==> config.mk <==
export PLATFORM = ihp-sg13g2
export DESIGN_NAME = regfile_scoreboard
export DESIGN_NICKNAME = d
export VERILOG_FILES = /design/src/rtl/core_pkg.sv /design/src/rtl/regfile_read_port.sv /design/src/rtl/regfile_scoreboard.sv
export SDC_FILE = /design/constraint.sdc
export NUM_CORES = 2
export LEC_CHECK = 0
export BUFFER_PORTS_ARGS = -buffer_cell sg13g2_buf_1
export CAP_MARGIN = 40
export CORE_AREA = 24 24 580 583
export CTS_BUF_LIST = sg13g2_buf_8 sg13g2_buf_16
export DETAILED_ROUTE_END_ITERATION = 10
export DIE_AREA = 0 0 604 607
export GPL_TIMING_DRIVEN = 0
export MAX_ROUTING_LAYER = Metal4
export PLACE_DENSITY = 0.6
export SYNTH_ARGS = -nofsm -noshare
export SYNTH_HDL_FRONTEND = slang
export SYNTH_HIERARCHICAL = 1
export SYNTH_SLANG_ARGS = --single-unit
==> constraint.sdc <==
create_clock -name clk_i -period 42.2 [get_ports clk_i]
set_clock_uncertainty 0.15 [all_clocks]
set_input_delay 8.44 -clock clk_i [delete_from_list [all_inputs] [get_ports clk_i]]
set_output_delay 8.44 -clock clk_i [all_outputs]
set_load 0.03 [all_outputs]
==> src/rtl/core_pkg.sv <==
// core_pkg: shared register-file constants and the address legality check.
// Holds the ISA register counts (RV32I / RV32E), the register address width and
// reg_valid(), which accepts only non-zero addresses below the register count.
package core_pkg;
  localparam int REG_ADDR_W     = 5;
  localparam int NUM_REGS_RV32I = 32;
  localparam int NUM_REGS_RV32E = 16;

  function automatic logic reg_valid(input logic [REG_ADDR_W-1:0] addr, input int num_regs);
    return (addr != '0) && (int'(addr) < num_regs);
  endfunction
endpackage

==> src/rtl/regfile_read_port.sv <==
// regfile_read_port: one combinational read port of the register file.
// Ports:
//   i_rst      - reset level, forces the port to read 0 / not busy
//   i_addr     - read address
//   i_regs     - register array contents
//   i_busy     - pending-write bits
//   i_wb_*     - current write-back, forwarded when BYPASS is set
//   o_rd_data  - read data
//   o_rd_busy  - addressed register has an outstanding write
module regfile_read_port
  import core_pkg::*;
#(
  parameter int XLEN     = 32,
  parameter int NUM_REGS = 32,
  parameter int BYPASS   = 1
) (
  input  logic                           i_rst,
  input  logic [REG_ADDR_W-1:0]          i_addr,
  input  logic [NUM_REGS-1:0][XLEN-1:0]  i_regs,
  input  logic [NUM_REGS-1:0]            i_busy,
  input  logic                           i_wb_en,
  input  logic [REG_ADDR_W-1:0]          i_wb_addr,
  input  logic [XLEN-1:0]                i_wb_data,
  output logic [XLEN-1:0]                o_rd_data,
  output logic                           o_rd_busy
);
  localparam int IW = $clog2(NUM_REGS);

  logic          w_valid;
  logic          w_hit;
  logic [IW-1:0] w_idx;

  // x0 and out-of-range addresses read as 0 / not busy; the index is only
  // used once the address is known to be in range, so no aliasing occurs.
  always_comb begin
    w_valid   = reg_valid(i_addr, NUM_REGS);
    w_hit     = (BYPASS != 0) && i_wb_en && (i_wb_addr == i_addr);
    w_idx     = i_addr[IW-1:0];
    o_rd_data = (i_rst || !w_valid) ? '0 : w_hit ? i_wb_data : i_regs[w_idx];
    o_rd_busy = !i_rst && w_valid && !w_hit && i_busy[w_idx];
  end
endmodule

==> src/rtl/regfile_scoreboard.sv <==
// regfile_scoreboard: integer register file with per-register pending-write scoreboard.
// Ports:
//   clk_i, reset_i         - clock, asynchronous active-high reset
//   rd_addr_i / rd_data_o  - NUM_READ_PORTS combinational read ports, packed per port
//   rd_busy_o              - per-port busy flag of the addressed register
//   wb_en_i/addr/data      - write-back, clears the destination busy bit
//   issue_en_i/addr        - issue of a producer, sets the destination busy bit
//   flush_i                - clears every busy bit, overrides issue
module regfile_scoreboard
  import core_pkg::*;
#(
  parameter int XLEN           = 32,
  parameter int NUM_REGS       = NUM_REGS_RV32I,
  parameter int NUM_READ_PORTS = 2,
  parameter int BYPASS         = 1
) (
  input  logic                                 clk_i,
  input  logic                                 reset_i,
  input  logic [NUM_READ_PORTS*REG_ADDR_W-1:0] rd_addr_i,
  output logic [NUM_READ_PORTS*XLEN-1:0]       rd_data_o,
  output logic [NUM_READ_PORTS-1:0]            rd_busy_o,
  input  logic                                 wb_en_i,
  input  logic [REG_ADDR_W-1:0]                wb_addr_i,
  input  logic [XLEN-1:0]                      wb_data_i,
  input  logic                                 issue_en_i,
  input  logic [REG_ADDR_W-1:0]                issue_addr_i,
  input  logic                                 flush_i
);
  logic [NUM_REGS-1:0][XLEN-1:0] r_regs;
  logic [NUM_REGS-1:0]           r_busy;
  logic                          w_wb_ok;
  logic                          w_iss_ok;

  // Flush suppresses the issue so a flushed producer never leaves a mark.
  always_comb begin
    w_wb_ok  = wb_en_i && reg_valid(wb_addr_i, NUM_REGS);
    w_iss_ok = issue_en_i && !flush_i && reg_valid(issue_addr_i, NUM_REGS);
  end

  // Entry 0 is never addressed by a valid write or issue, so it stays 0.
  // Issue is checked before the write-back clear: a new producer wins.
  always_ff @(posedge clk_i or posedge reset_i) begin
    if (reset_i) begin
      r_regs <= '0;
      r_busy <= '0;
    end else begin
      for (int r = 0; r < NUM_REGS; r++) begin
        if (w_wb_ok && wb_addr_i == REG_ADDR_W'(r)) r_regs[r] <= wb_data_i;
        r_busy[r] <= (w_iss_ok && issue_addr_i == REG_ADDR_W'(r)) ? 1'b1 :
                     (flush_i || (w_wb_ok && wb_addr_i == REG_ADDR_W'(r))) ? 1'b0 : r_busy[r];
      end
    end
  end

  for (genvar p = 0; p < NUM_READ_PORTS; p++) begin : g_rd
    regfile_read_port #(
      .XLEN     (XLEN),
      .NUM_REGS (NUM_REGS),
      .BYPASS   (BYPASS)
    ) u_port (
      .i_rst     (reset_i),
      .i_addr    (rd_addr_i[p*REG_ADDR_W +: REG_ADDR_W]),
      .i_regs    (r_regs),
      .i_busy    (r_busy),
      .i_wb_en   (wb_en_i),
      .i_wb_addr (wb_addr_i),
      .i_wb_data (wb_data_i),
      .o_rd_data (rd_data_o[p*XLEN +: XLEN]),
      .o_rd_busy (rd_busy_o[p])
    );
  end
endmodule

## Word level (Yosys, flattened, before mapping)

Index checks and enable logic that the tools add are counted.

| word-level totals | value |
|---|---|
| input bits | 57 |
| word-level logic and storage cells | 359 |
| register bits | 1,056 |

| operators by class | value |
|---|---|
| eq/ne operators | 64 |
| muxes and demuxes | 76 |
| $lt $le $gt $ge | 2 |
| reductions and logical operators | 153 |

Operators by type and width:

| operator | count |
|---|---|
| $bmux 32 s5 | 2 |
| $mux 32 | 6 |
| $eq 5x5->1 const B | 32 |
| $eq 5x4->1 const B | 16 |
| $logic_and 1x1->1 | 75 |
| $mux 1 | 66 |
| $reduce_bool 2->1 | 32 |
| $eq 5x3->1 const B | 8 |
| $logic_or 1x1->1 | 34 |
| $eq 5x2->1 const B | 4 |
| $reduce_bool 5->1 | 4 |
| $lt 5x6->1 const B | 2 |
| $bmux 1 s5 | 2 |
| $eq 5x1->1 const B | 2 |
| $eq 5x5->1 | 2 |
| $logic_not 5->1 | 2 |
| $logic_not 1->1 | 6 |

## Depth between registers and ports, before layout

| depth | value |
|---|---|
| depth in word-level cells | 6 |
| gate-level depth with buffers | 9 |

## Modules after synthesis

The synthesis kept the hierarchy.

By module, submodules not included:

| module | area an instance (µm²) | instances | cells each | seq. area each (µm²) |
|---|---|---|---|---|
| regfile_scoreboard | 73,900.5 | 1 | 2,454 | 50,115.5 |
| regfile_read_port | 16,898.8 | 2 | 933 | 0.0 |

## Worst setup path before layout

No wires, ideal clock.

| timing path | value |
|---|---|
| path kind | input to output |
| from | input port rd_addr_i[2] |
| to | output port rd_data_o[30] |
| stages | 7 |
| data required time | 33,610 ps |
| arrival time | 9,487 ps |
| path slack | 24,123 ps |
| cells stage by stage | buf_8 buf_2 buf_2 mux4_1 mux2_1 a21oi_1 a221oi_1 |

| between the ends | value |
|---|---|
| word-level cells in the longest chain between the ends | 4 |
| elaborated cells on any way between the ends | 9 |
| classes of those cells | eq/ne (1); mux (4); reduce/logical (4) |

Ends and longest elaborated chain:

| element | line | text |
|---|---|---|
| start: declaration | regfile_scoreboard.sv:19 | `input logic [NUM_READ_PORTS*REG_ADDR_W-1:0] rd_addr_i,` |
| $bmux 32 s5 (tied with other cells) | regfile_read_port.sv:39 | `o_rd_data = (i_rst \|\| !w_valid) ? '0 : w_hit ? i_wb_data : i_regs[w_idx];` |
| $mux 32 (implied by the code) (tied with other cells) | regfile_read_port.sv:39 |  |
| $mux 32 or $logic_or 1x1->1 (tied branches) | regfile_read_port.sv:39 |  |
| $mux 32 (*) | regfile_read_port.sv:39 |  |
| end: declaration | regfile_scoreboard.sv:20 | `output logic [NUM_READ_PORTS*XLEN-1:0] rd_data_o,` |

Mark *: on every way between the ends. The rest lies on a longest branch, timed or not. The select of a mux whose other input is x is not followed.

## Worst setup path after layout

| timing path | value |
|---|---|
| from | input port rd_addr_i[4] |
| to | output port rd_data_o[12] |

Same word-level chain as after synthesis.

==> out/summary.txt <==
Leak - 12.69 uW
P&R area growth vs syn - 12.70%
Synth warn - 5
CTS HTree Levels - 5
Syn Inst Count - 4320
CP peak stage delay - 580 ps
Nets - 5313
Clock buffer depth - 4
Register area share after synthesis - 46.53%
Drt pass-1 iters - 5
Total Die Area - 366600 um2
Internal power - 2421 uW
Routed vias - 44920
NetSw - 615.2 uW
Core Util, Final - 39.30%
CTS clk-pin slew, worst paths - 20 ps
Crit start category - input port
Num CTS Buffers - 177
WS Path Type - in2out
Reg power frac - 53.9%
Fmax - 49.62 MHz
Antenna-violating nets left - 0
Main area contributors after synthesis - dfrbpq_1 47%, mux2_1 26%, mux4_1 14%, buf_8 2.4%, nand2b_1 1.5%
CP Capture Type - primary output
Hold violation count in the final report - 0
Non-filler instance count after layout - 5258
Cts repair resizes - 0
Cts hold-fix bufs - 0
Top-count cell post-synth - mux2_1
Crit path setup slack, layout - 22050 ps
WP data required - 33610 ps
Post-synth top area share - 46.53%
Dpl hpwl - 315000 um
Io pins - 123
Buffers on Ports - 110
Crit path cell chain - buf_8, buf_1, nand2_1, buf_1, buf_1, buf_1, buf_1, o21ai_1, o21ai_1, buf_1
Placer Congestion - 0.6328
Initial antenna violation count - 8
Failing checks - fanout limit
Worst-Skew Late Latency - 430 ps
Clock Sinks - 1023
Logic gate share of total power - 15.0%
Initial Util - 34.87%
Ys flop type - dfrbpq_1
Post-synth cell types - 35
Max_slew headroom - 67.19%
Fraction of layout cells with a size suffix above 1 - 11.19%
Max-fanout violation count - 1
Critical path data arrival time - 11560 ps
CTS tree - done
Placed cell count - 5075
RSZ-0062 raised after global routing - false
Drt via density - 8.544
Buf+Inv Stages, Crit Path - 7
Pre-CTS setup slack - 22130 ps
Clk network pwr share - 31.2%
Synthesis-stage register bit count - 1023
Post-CTS Setup Inserts - 0
Wirelength, routed - 394900 um
Grt ovf - 0
Total GRT Usage - 18.49%
Switching part of the total power - 20.18%
Critical path's top delay family - buffers and inverters
Power density over the cells - 25.12 nW/um2
Tap cells - 0
Slew at the pin closest to its max-slew limit - 822.8 ps
Max-cap viol count - 0
CP dominant cell by count - buf_1
Core Rows - 147
Fin crit share - 47.76%
Vias in the first global route - 43990
Number of DRC markers in iteration 0 - 4611
Core Region - 308900 um2
Worst VDD drop - 0.4212 mV
Post-synth top area cell - dfrbpq_1
Setup violators final - 0
CP max-delay cell - buf_1
Detailed-route DRC error count - 0
Largest net degree at the start of global routing - 17
Crit path time final - 20150 ps
Commonest cells in the synthesized netlist - 1566 x mux2_1, 1023 x dfrbpq_1, 386 x mux4_1
Routed wire length per instance - 75.11 um
Syn_area_per_cell - 24.93 um2
Slew Limit Fails - 0
Global-route wire length before repair - 508100 um
Die height - 607 um
Peak fanout along the critical path - 8
Sum of negative setup slack - 0 ps
Die width - 604 um
Netlist Area Pre-Place - 107700 um2
Worst Hold Margin - 167.4 ps
Min-delay worst type - reg2reg
Status - finished, violations left
CTS root buffer - buf_16
[flip-flops by register name (all words and copies together), names as in the netlist]
name,cells
r_busy,31
r_regs,992
[kinds of logic after synthesis]
logic type      count (synthesis)  share of synthesized area (%)
compound gates                205                          1.871
xor+xnor                       10                         0.1348
buf+inv                       516                          6.018
flops                        1023                          46.53
mux                          1952                          40.04
other cells                     1                       0.006739
simple gates                  613                          5.398
[cell type report]
| class | instances | area, um2 |
|---|---|---|
| multi-input combinational | 2780 | 51100 |
| clock inverter | 1 | 5.443 |
| antenna | 3 | 16.33 |
| inverter | 3 | 16.33 |
| fill | 17930 | 187500 |
| sequential | 1023 | 50120 |
| buffer | 513 | 6465 |
| clock buffer | 177 | 8029 |
| tie | 64 | 464.5 |
| timing repair buffer | 694 | 5167 |
[per-stage QoR]
step           cell area, um2  power, uW
4_1_cts                121300       3010
5_1_grt                121400       3093
3_3_place_gp           109000       2190
2_1_floorplan          108200       2037
3_5_place_dp           113300       2089
6_report               121400       3049
[layer usage]
layer	wire length, um	global-route usage (%)	up-vias
Metal5	0	-	-
Metal4	27440	1.028	0
Metal3	189700	23.34	2448
Metal2	177800	30.02	23330
Metal1	-	-	19150
[layout by cell type (no fill, tap or decap), drive strengths merged, types with 4 or more instances in the layout]
cell / count
a221oi: 8
o21ai: 149
and2: 6
and4: 14
a22oi: 28
nor2b: 36
buf: 1384
mux2: 1566
nand4: 32
tielo: 64
or2: 27
xnor2: 10
inv: 4
mux4: 386
dfrbpq: 1023
a21o: 14
nor2: 21
nor3: 18
nand3: 138
nand2b: 182
nand2: 135
a21oi: 6
[power by group through the flow]
stage / sequential (uW) / combinational [uW] / clock [uW]
after floorplan: 1710 / 326 / 0
after global placement: 1770 / 416 / 0
after detailed placement: 1650 / 443 / 0
after CTS: 1640 / 446 / 927
after global routing: 1650 / 475 / 963
final: 1640 / 456 / 950
[final timing paths]
check | startpoint | depth (start not counted) | slack [ps] | end
max in group asynchronous | reset_i | 8 | 31880 | r_regs[154]
min in group asynchronous | reset_i | 5 | 9080 | r_regs[509]
max | rd_addr_i[4] | 10 | 22050 | rd_data_o[12]
max reg2reg | r_busy[5] | 2 | 41490 | r_busy[5]
min | r_busy[31] | 2 | 170 | r_busy[31]
min reg2reg | r_busy[31] | 2 | 170 | r_busy[31]
[worst reg2reg max path, stage delays in order (launching register included)]
cell and delay, ps:
dfrbpq_1 210, nor2b_1 130, a21o_1 110
No activity file was read; power rests on OpenSTA's default activity.
